`src/rtl/rv_pkg.sv`:
```
// Shared encodings for the multicycle RV32I control path and the rv_dp datapath:
// FSM states, opcodes and every select/ALU code.
package rv_pkg;

    typedef enum logic [3:0] {
        S_FETCH    = 4'd0,
        S_DECODE   = 4'd1,
        S_EXEC_R   = 4'd2,
        S_EXEC_I   = 4'd3,
        S_ALU_WB   = 4'd4,
        S_MEM_ADDR = 4'd5,
        S_MEM_RD   = 4'd6,
        S_MEM_WB   = 4'd7,
        S_MEM_WR   = 4'd8,
        S_BRANCH   = 4'd9,
        S_JAL      = 4'd10,
        S_JALR     = 4'd11,
        S_JUMP     = 4'd12,
        S_ILLEGAL  = 4'd13
    } state_e;

    localparam logic [6:0] OP_R      = 7'b0110011;
    localparam logic [6:0] OP_I      = 7'b0010011;
    localparam logic [6:0] OP_LOAD   = 7'b0000011;
    localparam logic [6:0] OP_STORE  = 7'b0100011;
    localparam logic [6:0] OP_BRANCH = 7'b1100011;
    localparam logic [6:0] OP_JAL    = 7'b1101111;
    localparam logic [6:0] OP_JALR   = 7'b1100111;

    localparam logic PC_PLUS4 = 1'b0;
    localparam logic PC_ALU   = 1'b1;

    localparam logic [1:0] WB_MDR    = 2'd0;
    localparam logic [1:0] WB_ALUOUT = 2'd1;
    localparam logic [1:0] WB_PC     = 2'd2;

    localparam logic [1:0] IMM_J = 2'd0;
    localparam logic [1:0] IMM_B = 2'd1;
    localparam logic [1:0] IMM_S = 2'd2;
    localparam logic [1:0] IMM_L = 2'd3;

    localparam logic [1:0] ALUA_REG    = 2'd0;
    localparam logic [1:0] ALUA_PCC    = 2'd1;
    localparam logic [1:0] ALUA_ALUOUT = 2'd2;

    localparam logic [1:0] ALUB_REG   = 2'd0;
    localparam logic [1:0] ALUB_IMM   = 2'd1;
    localparam logic [1:0] ALUB_CONST = 2'd2;

    localparam logic [3:0] ALU_ADD  = 4'd0;
    localparam logic [3:0] ALU_SUB  = 4'd1;
    localparam logic [3:0] ALU_SLL  = 4'd2;
    localparam logic [3:0] ALU_SLT  = 4'd3;
    localparam logic [3:0] ALU_SLTU = 4'd4;
    localparam logic [3:0] ALU_XOR  = 4'd5;
    localparam logic [3:0] ALU_SRL  = 4'd6;
    localparam logic [3:0] ALU_SRA  = 4'd7;
    localparam logic [3:0] ALU_OR   = 4'd8;
    localparam logic [3:0] ALU_AND  = 4'd9;

endpackage

```
`src/rtl/rv_alu_dec.sv`:
```
// ALU operation decode from funct3/funct7[5]; SUB only exists for R-type,
// for immediates funct7[5] only distinguishes SRL from SRA.
module rv_alu_dec
    import rv_pkg::*;
(
    input  logic [2:0] funct3,
    input  logic       funct7_5,
    input  logic       is_rtype,
    output logic [3:0] alusel
);

    // funct3 to ALU operation
    always_comb begin
        alusel = ALU_ADD;
        case (funct3)
            3'b000:  alusel = (is_rtype && funct7_5) ? ALU_SUB : ALU_ADD;
            3'b001:  alusel = ALU_SLL;
            3'b010:  alusel = ALU_SLT;
            3'b011:  alusel = ALU_SLTU;
            3'b100:  alusel = ALU_XOR;
            3'b101:  alusel = funct7_5 ? ALU_SRA : ALU_SRL;
            3'b110:  alusel = ALU_OR;
            3'b111:  alusel = ALU_AND;
            default: alusel = ALU_ADD;
        endcase
    end

endmodule

```
`src/rtl/rv_ctl.sv`:
```
// Multicycle control FSM for rv_dp: one state per cycle, outputs decoded from
// state, instr and zero; unsupported encodings park the machine in ILLEGAL.
module rv_ctl
    import rv_pkg::*;
#(
    parameter int DPWIDTH = 32
) (
    input  logic               clk,
    input  logic               rst,
    input  logic [DPWIDTH-1:0] instr,
    input  logic               zero,
    output logic               pcsourse,
    output logic               pcwrite,
    output logic               pccen,
    output logic               irwrite,
    output logic               regwen,
    output logic               mdrwrite,
    output logic               dmem_wen,
    output logic [1:0]         wbsel,
    output logic [1:0]         immsel,
    output logic [1:0]         asel,
    output logic [1:0]         bsel,
    output logic [3:0]         alusel,
    output logic               retire,
    output logic               illegal
);

    state_e     state_q, state_d;
    logic       illegal_q, illegal_d;
    logic [6:0] opcode;
    logic [2:0] funct3;
    logic       funct7_5;
    logic [3:0] alu_dec_op;
    logic       unused_instr;

    assign opcode       = instr[6:0];
    assign funct3       = instr[14:12];
    assign funct7_5     = instr[30];
    assign unused_instr = ^{instr[DPWIDTH-1:31], instr[29:15], instr[11:7]};
    assign illegal      = illegal_q;

    rv_alu_dec u_alu_dec (
        .funct3   (funct3),
        .funct7_5 (funct7_5),
        .is_rtype (opcode == OP_R),
        .alusel   (alu_dec_op)
    );

    // State and sticky illegal flag
    always_ff @(posedge clk or posedge rst) begin
        if (rst) begin
            state_q   <= S_FETCH;
            illegal_q <= 1'b0;
        end else begin
            state_q   <= state_d;
            illegal_q <= illegal_d;
        end
    end

    // Next state and datapath controls; everything stays low while in reset
    always_comb begin
        state_d  = state_q;
        pcsourse = PC_PLUS4;
        pcwrite  = 1'b0;
        pccen    = 1'b0;
        irwrite  = 1'b0;
        regwen   = 1'b0;
        mdrwrite = 1'b0;
        dmem_wen = 1'b0;
        wbsel    = WB_MDR;
        immsel   = IMM_J;
        asel     = ALUA_REG;
        bsel     = ALUB_REG;
        alusel   = ALU_ADD;
        retire   = 1'b0;
        if (rst) begin
            state_d = S_FETCH;
        end else begin
            case (state_q)
                S_FETCH: begin
                    irwrite = 1'b1;
                    pccen   = 1'b1;
                    pcwrite = 1'b1;
                    state_d = S_DECODE;
                end
                S_DECODE: begin
                    // branch target is computed here speculatively and held in aluout
                    asel   = ALUA_PCC;
                    bsel   = ALUB_IMM;
                    immsel = IMM_B;
                    case (opcode)
                        OP_R:      state_d = S_EXEC_R;
                        OP_I:      state_d = (funct3 == 3'b101 && funct7_5) ? S_ILLEGAL : S_EXEC_I;
                        OP_LOAD:   state_d = (funct3 == 3'b010) ? S_MEM_ADDR : S_ILLEGAL;
                        OP_STORE:  state_d = (funct3 == 3'b010) ? S_MEM_ADDR : S_ILLEGAL;
                        OP_BRANCH: state_d = (funct3[2:1] == 2'b00) ? S_BRANCH : S_ILLEGAL;
                        OP_JAL:    state_d = S_JAL;
                        OP_JALR:   state_d = (funct3 == 3'b000) ? S_JALR : S_ILLEGAL;
                        default:   state_d = S_ILLEGAL;
                    endcase
                end
                S_EXEC_R: begin
                    alusel  = alu_dec_op;
                    state_d = S_ALU_WB;
                end
                S_EXEC_I: begin
                    bsel    = ALUB_IMM;
                    immsel  = IMM_L;
                    alusel  = alu_dec_op;
                    state_d = S_ALU_WB;
                end
                S_ALU_WB: begin
                    wbsel   = WB_ALUOUT;
                    regwen  = 1'b1;
                    retire  = 1'b1;
                    state_d = S_FETCH;
                end
                S_MEM_ADDR: begin
                    bsel    = ALUB_IMM;
                    immsel  = (opcode == OP_STORE) ? IMM_S : IMM_L;
                    state_d = (opcode == OP_STORE) ? S_MEM_WR : S_MEM_RD;
                end
                S_MEM_RD: begin
                    mdrwrite = 1'b1;
                    state_d  = S_MEM_WB;
                end
                S_MEM_WB: begin
                    wbsel   = WB_MDR;
                    regwen  = 1'b1;
                    retire  = 1'b1;
                    state_d = S_FETCH;
                end
                S_MEM_WR: begin
                    dmem_wen = 1'b1;
                    retire   = 1'b1;
                    state_d  = S_FETCH;
                end
                S_BRANCH: begin
                    alusel = ALU_SUB;
                    retire = 1'b1;
                    if ((funct3 == 3'b000 && zero) || (funct3 == 3'b001 && !zero)) begin
                        pcwrite  = 1'b1;
                        pcsourse = PC_ALU;
                    end else begin
                        pcwrite  = 1'b0;
                        pcsourse = PC_PLUS4;
                    end
                    state_d = S_FETCH;
                end
                S_JAL: begin
                    asel    = ALUA_PCC;
                    bsel    = ALUB_IMM;
                    immsel  = IMM_J;
                    wbsel   = WB_PC;
                    regwen  = 1'b1;
                    state_d = S_JUMP;
                end
                S_JALR: begin
                    bsel    = ALUB_IMM;
                    immsel  = IMM_L;
                    wbsel   = WB_PC;
                    regwen  = 1'b1;
                    state_d = S_JUMP;
                end
                S_JUMP: begin
                    pcwrite  = 1'b1;
                    pcsourse = PC_ALU;
                    retire   = 1'b1;
                    state_d  = S_FETCH;
                end
                S_ILLEGAL: begin
                    state_d = S_ILLEGAL;
                end
                default: begin
                    state_d = S_ILLEGAL;
                end
            endcase
        end
        illegal_d = illegal_q | (state_d == S_ILLEGAL);
    end

endmodule

```
`config.mk`:
```
export PLATFORM = asap7
export DESIGN_NAME = rv_ctl
export DESIGN_NICKNAME = d
export VERILOG_FILES = /design/src/rtl/rv_pkg.sv /design/src/rtl/rv_alu_dec.sv /design/src/rtl/rv_ctl.sv
export SDC_FILE = /design/constraint.sdc
export NUM_CORES = 1
export LEC_CHECK = 0
export ABC_AREA = 0
export ABC_CLOCK_PERIOD_IN_PS = 880
export BUFFER_PORTS_ARGS = -buffer_cell BUFx2_ASAP7_75t_R
export CAP_MARGIN = 30
export CORE_ASPECT_RATIO = 1.75
export CORE_MARGIN = 1
export CORE_UTILIZATION = 30
export CORNER = WC
export DETAILED_ROUTE_END_ITERATION = 16
export HOLD_SLACK_MARGIN = 8.0
export PLACE_DENSITY = 0.54
export SYNTH_ARGS = -nofsm -noshare
export SYNTH_HDL_FRONTEND = slang
export SYNTH_SLANG_ARGS = --single-unit
```
`constraint.sdc`:
```
# times in ps, capacitances in fF
create_clock -name clk -period 880 [get_ports clk]
set_input_delay 88 -clock clk [delete_from_list [all_inputs] [get_ports clk]]
set_output_delay 88 -clock clk [all_outputs]
set_load 1 [all_outputs]
```
==> metrics.yaml, run 1 <==
worst_skew_pair.late_latency_ps: 52
layout.cells.most_common: "BUFx2_ASAP7_75t_R"
route.m3.wl_um: 174
groute.usage.overall_pct: 4.90
synth.largest_area_cell: "DFFASRHQNx1_ASAP7_75t_R"
final_net_count: 201
synthesis.instances: 134
clock_tree.root_cell: "BUFx2_ASAP7_75t_R"
ios: 56
final-setup-viol-count: 0
dieArea_um2: 77.0
total_drc_errors_in_the_routed_layout: 0
antennaDiodeCount: 0
drive_above_1_share_pct: 41.8
total_count_of_hold_check_failures_in_the_final_report: 0
drt.antenna.violating_nets: 0
setup-tns-final_ps: 0
power_per_cell_area_nw_per_um2: 1780
vertical_die_dimension_um: 10.9
hold_path_cells: 1
ys_seq_area_share_pct: 14.0
grt_first_pass_wirelength_um: 510
synth-adder-area-share_pct: 0
timing.fmax_mhz: 1840
clk_pin_slew_worst_paths_ps: 18
h-tree-depth: 1
detail_route.vias_per_cell: 5.42
cap_violations: 0
p_total_mw: 0.0307
slew_violations: 0
crit_path_end_kind: "output port"
synth_cell_type_count: 28
timing.reg2reg.worst_path_depth: 6
post_cts_resized: 0
vias: 1242
areaGrowthSynthToFinish_pct: 27.7
first_global_vias: 1233
cts_tree: "done"
status: "completed"
synth_top_area_share_pct: 14.0
numCtsBuffers: 3
cp.arrival_ps: 456
synth-xor-area-share_pct: 1.19
crit_path_start_kind: "flip-flop"
synth-simple-area-share_pct: 44.6
yosysWarnings: 1
grt_setup_unrepaired: "false"
synth.avg_cell_area_um2: 0.101
total_leakage_power_nw: 201
floorplan.rows: 32
cts-hold-fix-buffers: 0
final_min_period_over_clock_period_pct: 61.8
synth-compound-area-share_pct: 26.6
drtIter0Drc: 32
clock_path_buffers: 2
cts.sinks: 5
largest_net_degree_at_the_start_of_global_routing: 16
design.core.area_um2: 43.4
tightestPinTransition_ps: 193
drt-wirelength-per-cell_um: 1.33
syn_area_um2: 13.5
wl_m2_um: 100
crit_path_max_fanout: 10
commonest_non_fill_non_tap_cells_in_the_layout: "BUFx2_ASAP7_75t_R (36), INVx1_ASAP7_75t_R (18), AO21x1_ASAP7_75t_R (12), AND2x2_ASAP7_75t_R (12)"
effective_utilization_at_floorplan_pct: 31.2
worst-setup-path-type: "flip-flop to output port"
hold_path_class: "flip-flop to flip-flop"
m4WireLength_um: 19
timing.final.crit_period_ps: 544
dp_hpwl_um: 267
dr.pass1.iters: 3
gp_congestion: 0.489
timing.critical_path.required_ps: 792
synth_seq_cells: 5
main_area_contributors_after_synthesis: "DFFASRHQNx1_ASAP7_75t_R (14%), AND2x2_ASAP7_75t_R (7.8%), AO21x1_ASAP7_75t_R (7.8%), AND3x1_ASAP7_75t_R (7.1%), NAND2x1_ASAP7_75t_R (7.1%)"
overall_routed_net_length_um: 305
port_buffers: 32
floorplan.die.width_um: 7.08
highest_ir_drop_seen_on_vdd_uv: 705
gr-total-overflow: 0
highest_layer: "M5"
worst_clock_skew_ps: 2.43
max_slew_margin_pct: 39.8
post_cts.repair.setup_buffers: 0
combinational_family_with_the_most_area_after_synthesis: "simple AND/OR/NAND/NOR gates"
cell type report:
| class | count | area [um2] |
|---|---|---|
| clock buffers | 4 | 0.292 |
| fillers | 270 | 26.1 |
| inverters | 18 | 0.787 |
| multi-input cells | 99 | 9.80 |
| flip-flops and latches | 5 | 1.90 |
| well taps | 64 | 1.87 |
| tie cells | 7 | 0.306 |
| repair buffers | 32 | 2.33 |
registers in the layout, summed over array words and instances (netlist names):
name	count
illegal	1
state_q	4
worst max-delay path, stage by stage (launching register included):
cell and delay, ps:
DFFASRHQNx1_ASAP7_75t_R 142, INVx1_ASAP7_75t_R 69, AND4x1_ASAP7_75t_R 58, AO21x1_ASAP7_75t_R 25, AND4x1_ASAP7_75t_R 50, OR2x2_ASAP7_75t_R 32, BUFx2_ASAP7_75t_R 26
synth_stat cells, drive strengths merged:
cell type / count
AO21: 12
AO31: 1
OR4: 4
TIEHI: 1
TIELO: 1
OAI21: 2
NAND2: 11
DFFASRHQN: 5
OA22: 3
OR5: 2
XOR2: 1
AO32: 1
AOI21: 1
INV: 18
AND2: 12
AND4: 8
OR3: 7
AND3: 11
AO211: 1
OR2: 2
OA21: 7
BUF: 10
NOR2: 9
OA211: 4
power by group:
| part | total, mW | internal [mW] | switching (mW) |
|---|---|---|---|
| clock network | 0.00566 | 0.00354 | 0.00212 |
| logic | 0.0180 | 0.00889 | 0.00891 |
| registers | 0.00706 | 0.00485 | 0.00219 |
| total | 0.0307 | 0.0173 | 0.0132 |
metal layers:
layer  vias up  global-route usage (%)
M1         517                       -
M7           -                       0
M3          54                    11.9
M2         654                    8.08
M5           0                    1.78
M4          17                    1.41
M6           0                       0
logic make-up (layout without fill, tap and decap cells):
logic type / after synthesis / count (layout)
other: 2 / 7
AOI/OAI and AO/OA: 32 / 32
xor gates and xnor gates: 1 / 1
buffers and inverters: 28 / 54
and+or+nand+nor: 66 / 66
DFF: 5 / 5
worst paths after layout:
check / to / slack (ps) / startpoint
max in group asynchronous: state_q[2] / 742 / rst
min reg2reg: illegal / 81 / illegal
min in group asynchronous: state_q[0] / 97 / rst
max reg2reg: illegal / 439 / state_q[1]
max: pcwrite / 336 / state_q[0]
min: illegal / 81 / illegal
per-stage QoR:
stage          area, um2  utilization (%)  instances  setup WS [ps]  hold WS (ps)
6_report            17.3             39.8        229            336          81.2
5_1_grt             17.3             39.8        229            321          83.9
4_1_cts             17.3             39.8        229            338          82.0
3_5_place_dp        17.0             39.1        225            396          82.3
3_3_place_gp        17.0             39.1        225            394          80.8
2_1_floorplan       13.7                -        139            475          77.6
Note: power is estimated with default switching activity, not from simulation.
==> run 2: changes to the inputs <==
- ABC_CLOCK_PERIOD_IN_PS: 880 -> 520
- clock period: 880 -> 520 ps (I/O delays scaled with it)
==> run 2 against run 1 <==
Net effect:
- count of clock-buffer cells in the layout unchanged
- combinational power rose by 88%
- power increased by 72%
- non-clock buffer count rose by 4
- sequential power rose by 34%
- critical path type unchanged
- critical path depth unchanged
- hold slack got worse by 34 ps
==> metrics.yaml, run 2 (synthesis gave the netlist of run 1 again) <==
status: "completed"
tightestPinTransition_ps: 122  # -70.4 ps
final_min_period_over_clock_period_pct: 88.0
worst_skew_pair.late_latency_ps: 52  # about the same
crit_path_start_kind: "flip-flop"
largest_register_ffs: 4  # unchanged
total_count_of_hold_check_failures_in_the_final_report: 0  # unchanged
finalCoreUtilization_pct: 40.5  # +0.67 points
worst_path_slowest_cell: "DFFASRHQNx1_ASAP7_75t_R"
layout.filler_cells: 250  # -7.4%
layout.cells.most_common: "BUFx2_ASAP7_75t_R"
final.setup.worst_slack_ps: 62.6  # -274 ps
instances_no_fill: 233  # +1.7%
crit_path_cell_trace: "BUFx2 -> OR3x1 -> AO21x1 -> OA21x2 -> NOR2x1 -> BUFx2"
total_leakage_power_nw: 206  # +2.4%
grt_busiest_layer: "M3"
register_with_the_most_flip_flops: "state_q"
h-tree-depth: 1  # unchanged
placement.setup.worst_slack_ps: 110  # -286 ps
worst_clock_skew_ps: 2.67  # +0.239 ps
largest_net_degree_at_the_start_of_global_routing: 12  # -4
numCtsBuffers: 3  # unchanged
post_cts_resized: 0  # unchanged
globalRoutem4Util_pct: 1.03  # -0.38 points
clock_path_buffers: 2  # unchanged
grt_first_pass_wirelength_um: 513  # +0.59%
worst-setup-path-type: "flip-flop to output port"
drt-wirelength-per-cell_um: 1.36  # +2.2%
setup-tns-final_ps: 0  # unchanged
dr.pass1.iters: 4  # +1
post_cts.repair.setup_buffers: 0  # unchanged
floorplan.die.width_um: 7.08  # unchanged
cp.arrival_ps: 405  # -50 ps
clock_tree.root_cell: "BUFx2_ASAP7_75t_R"
crit_path_max_fanout: 9  # -1
crit_path_end_kind: "output port"
antennaDiodeCount: 0  # unchanged
cap_violations: 0  # unchanged
vias: 1251  # +0.72%
commonest_non_fill_non_tap_cells_in_the_layout: "BUFx2_ASAP7_75t_R (40), INVx1_ASAP7_75t_R (18), AO21x1_ASAP7_75t_R (12), AND2x2_ASAP7_75t_R (12)"
drive_above_1_share_pct: 43.2  # +1.4 points
drtIter0Drc: 26  # -19%
final_net_count: 205  # +2.0%
place.detailed.instances: 229  # +1.8%
design.core.area_um2: 43.4  # unchanged
cts.sinks: 5  # unchanged
port_buffers: 32  # unchanged
timing.final.crit_period_ps: 457
clk_pin_slew_worst_paths_ps: 18  # about the same
dp_hpwl_um: 275  # +3.1%
timing.critical_path.required_ps: 468  # -324 ps
effective_utilization_at_floorplan_pct: 31.2  # unchanged
areaGrowthSynthToFinish_pct: 29.9
m3_grt_util_pct: 11.5  # -0.47 points
cpLargestDelayFamily: "flip-flops"
timing.fmax_mhz: 2190
cp_common_cell: "BUFx2_ASAP7_75t_R"
total_drc_errors_in_the_routed_layout: 0  # unchanged
drt.antenna.violating_nets: 0  # unchanged
floorplan.rows: 32  # unchanged
final-setup-viol-count: 0  # unchanged
placed_cell_area_um2: 17.3  # +1.7%
power_per_cell_area_nw_per_um2: 3000  # +69%
highest_ir_drop_seen_on_vdd_uv: 1220  # +73%
hold_path_class: "input pin to flip-flop"
groute.usage.overall_pct: 4.91  # +0.0083 points
worst_hold_margin_ps: 46.9  # -34.3 ps
grt_setup_unrepaired: "false"
design_area_um2: 17.6  # +1.7%
slew_violations: 0  # unchanged
vertical_die_dimension_um: 10.9  # unchanged
detail_route.vias_per_cell: 5.37  # -1.0%
gp_congestion: 0.489  # +0.14%
overall_routed_net_length_um: 317  # +3.9%
gr-total-overflow: 0  # unchanged
first_global_vias: 1216  # -1.4%
cts_tree: "done"
max_slew_margin_pct: 61.8  # +22 points
cp.buffers_inverters: 2  # unchanged
p_total_mw: 0.0527  # +72%
m2_usage_pct: 8.90  # +0.82 points
ios: 56  # unchanged
cts-hold-fix-buffers: 0  # unchanged
largest_stage_delay_worst_path_ps: 134  # -7 ps
dieArea_um2: 77.0  # unchanged
[run 2: cell types whose count changed in the layout (fill, tap and decap cells not counted)]
| cell | change |
|---|---|
| BUFx2_ASAP7_75t_R | +4 |
[run 2: area by class of cell]
type | instances | area, um2 | share of cell area (%)
Multi-Input combinational cell | 99 | 9.80 | 55.8
Timing Repair Buffer | 36 | 2.62 | 14.9
Sequential cell | 5 | 1.90 | 10.8
Tap cell | 64 | 1.87 | 10.6
Inverter | 18 | 0.787 | 4.48
Tie cell | 7 | 0.306 | 1.74
Clock buffer | 4 | 0.292 | 1.66
[run 2: path summary, 6_finish.rpt]
check | from | to | slack [ps] | depth (start not counted)
min in group asynchronous | rst | state_q[3] | 63 | 2
worst max register to register | state_q[1] | state_q[1] | 117 | 6
max in group asynchronous | rst | state_q[2] | 416 | 2
worst max-delay path | state_q[1] | retire | 63 | 6
worst min-delay path | rst | state_q[3] | 47 | 2
worst min register to register | illegal | illegal | 84 | 1
[run 2: worst register-to-register path, stage by stage, from the launching register on]
cell                     delay, ps
DFFASRHQNx1_ASAP7_75t_R        131
BUFx2_ASAP7_75t_R               69
AND2x2_ASAP7_75t_R              48
AND3x1_ASAP7_75t_R              40
INVx1_ASAP7_75t_R               13
OA211x2_ASAP7_75t_R             57
NOR2x1_ASAP7_75t_R              16
[run 2: power breakdown]
group / switching (mW) / leakage (nW) / internal, mW
clock network: 0.00350 / 3.77 / 0.00598
logic: 0.0178 / 191 / 0.0158
registers: 0.00124 / 11.2 / 0.00820
total: 0.0225 / 206 / 0.0300
[run 2: routing by layer]
metal  vias to the layer above  routed length, um
M1                         525                  -
M2                         644                103
M3                          65                181
M4                          17                 17
M5                           0                 14
M6                           0                  0
M7                           -                  0
==> run 3: changes to the inputs <==
==> constraint.sdc (replaced) <==
# times in ps, capacitances in fF
create_clock -name clk -period 520 [get_ports clk]
set_input_delay 26 -clock clk [delete_from_list [all_inputs] [get_ports clk]]
set_output_delay 26 -clock clk [all_outputs]
set_load 1 [all_outputs]
==> run 3 against run 2 <==
Net effect:
- register-to-register slack improved by 5 ps
- setup slack improved by 15 ps
- critical path depth stayed put
- non-clock buffer count down 1
- cell count is 0.43% lower
- clock power barely moved
- global-route usage grew 0.10 points
- routed wire length fell by 0.63%
==> metrics.yaml, run 3 (synthesis gave the netlist of run 1 again) <==
layout.cells.most_common: "BUFx2_ASAP7_75t_R"
dieArea_um2: 77.0  # unchanged
overall_routed_net_length_um: 315  # -0.63%
cts_tree: "done"
dp_hpwl_um: 272  # -1.1%
dr.pass1.iters: 2  # -2
cp.buffers_inverters: 2  # unchanged
final-setup-viol-count: 0  # unchanged
floorplan.rows: 32  # unchanged
hold_path_class: "input pin to flip-flop"
gate_power_share_pct: 63.7  # -0.4 points
effective_utilization_at_floorplan_pct: 31.2  # unchanged
power_per_cell_area_nw_per_um2: 3000  # about the same
drt.antenna.violating_nets: 0  # unchanged
swShare_pct: 42.8  # +0.14 points
tightestPinTransition_ps: 124  # +2.12 ps
antennaDiodeCount: 0  # unchanged
post_cts_resized: 0  # unchanged
timing.critical_path.required_ps: 494  # +26 ps
worst-setup-path-type: "flip-flop to output port"
hold_path_cells: 2  # unchanged
largest_register_ffs: 4  # unchanged
h-tree-depth: 1  # unchanged
power.clock.fraction_pct: 18.1  # about the same
post_cts.repair.setup_buffers: 0  # unchanged
crit_path_end_kind: "output port"
commonest_non_fill_non_tap_cells_in_the_layout: "BUFx2_ASAP7_75t_R (39), INVx1_ASAP7_75t_R (18), AO21x1_ASAP7_75t_R (12), AND2x2_ASAP7_75t_R (12)"
largest_net_degree_at_the_start_of_global_routing: 13  # +1
clock_path_buffers: 2  # unchanged
total_leakage_power_nw: 205  # -0.59%
power.switching_mw: 0.0225  # -0.16%
final.setup.worst_slack_ps: 77.9  # +15.3 ps
total_drc_errors_in_the_routed_layout: 0  # unchanged
timing.fmax_mhz: 2260  # +3.5%
total_count_of_hold_check_failures_in_the_final_report: 0  # unchanged
cpLargestDelayFamily: "flip-flops"
worst_clock_skew_ps: 2.26  # -0.412 ps
groute.usage.overall_pct: 5.01  # +0.10 points
gp_congestion: 0.487  # -0.43%
worst_path_slowest_cell: "DFFASRHQNx1_ASAP7_75t_R"
design.core.area_um2: 43.4  # unchanged
register_with_the_most_flip_flops: "state_q"
drive_above_1_share_pct: 42.9  # -0.34 points
areaGrowthSynthToFinish_pct: 29.3
crit_path_start_kind: "flip-flop"
cap_violations: 0  # unchanged
timing.final.crit_period_ps: 442  # -15.3 ps
drtIter0Drc: 47  # +81%
ios: 56  # unchanged
highest_ir_drop_seen_on_vdd_uv: 1190  # -1.8%
worst_skew_pair.late_latency_ps: 52  # about the same
status: "completed"
slew_violations: 0  # unchanged
clock_tree.root_cell: "BUFx2_ASAP7_75t_R"
worst_hold_margin_ps: 22.8  # -24.1 ps
crit_cells: 6  # unchanged
final_net_count: 204  # -0.49%
grt_setup_unrepaired: "false"
sequentialPowerShare_pct: 18.2  # +0.3 points
p_int_mw: 0.0298  # -0.75%
cp.arrival_ps: 416  # +11 ps
largest_stage_delay_worst_path_ps: 127  # -8 ps
floorplan.die.width_um: 7.08  # unchanged
port_buffers: 32  # unchanged
grt_first_pass_wirelength_um: 523  # +1.9%
setup-tns-final_ps: 0  # unchanged
numCtsBuffers: 3  # unchanged
vias: 1254  # +0.24%
crit_path_max_fanout: 9  # unchanged
max_slew_margin_pct: 61.2  # -0.66 points
vertical_die_dimension_um: 10.9  # unchanged
cts-hold-fix-buffers: 0  # unchanged
final_min_period_over_clock_period_pct: 85.0  # -2.9 points
crit_path_cell_trace: "INVx1 -> OR3x1 -> AO21x1 -> OA21x2 -> NOR2x1 -> BUFx2"
timing.reg2reg.worst_path_depth: 6  # unchanged
cts.sinks: 5  # unchanged
detail_route.vias_per_cell: 5.41  # +0.67%
gr-total-overflow: 0  # unchanged
first_global_vias: 1271  # +4.5%
drt-wirelength-per-cell_um: 1.36  # -0.20%
placement.setup.worst_slack_ps: 124  # +14.2 ps
clk_pin_slew_worst_paths_ps: 18  # about the same
run 3: cell count changes in the layout (fill, tap and decap cells not counted), sizes merged:
cell | before | now
BUF | 40 | 39
run 3: routing by layer:
layer,wire [um],part of all wire (%),up-vias,track usage [%]
M2,99,31,660,8.17
M3,185,59,53,12.3
M7,0,0,-,0
M5,14,4.4,0,2.09
M4,16,5.1,18,1.09
M1,-,-,523,-
M6,0,0,0,0
run 3: worst paths after layout:
kind,from,to,slack (ps)
max,state_q[3],retire,78
min,rst,state_q[3],23
max reg2reg,state_q[1],state_q[1],122
min reg2reg,illegal,illegal,82
max in group asynchronous,rst,state_q[0],441
min in group asynchronous,rst,state_q[2],38
run 3: cell type report:
cell class                 instances  area, um2
clock buffer                       4      0.292
fill                             271       25.9
tie                                7      0.306
timing repair buffer              35       2.55
sequential                         5       1.90
inverter                          18      0.787
tap                               64       1.87
multi-input combinational         99       9.80
run 3: power by group through the flow:
stage               Combinational [mW]  Sequential [mW]  Clock (mW)
global route                    0.0353          0.00965     0.00997
CTS                             0.0337          0.00956     0.00968
global placement                0.0332          0.00970           0
detailed placement              0.0336          0.00966           0
floorplan                       0.0282          0.00907           0
finish                          0.0334          0.00957     0.00951
run 3: through the flow:
| stage | cells | util (%) | power, mW | area [um2] |
|---|---|---|---|---|
| floorplan | 139 | - | 0.0373 | 13.7 |
| global placement | 228 | 39.7 | 0.0429 | 17.2 |
| detailed placement | 228 | 39.7 | 0.0433 | 17.2 |
| CTS | 232 | 40.3 | 0.0529 | 17.5 |
| global route | 232 | 40.3 | 0.0549 | 17.5 |
| finish | 232 | 40.3 | 0.0525 | 17.5 |
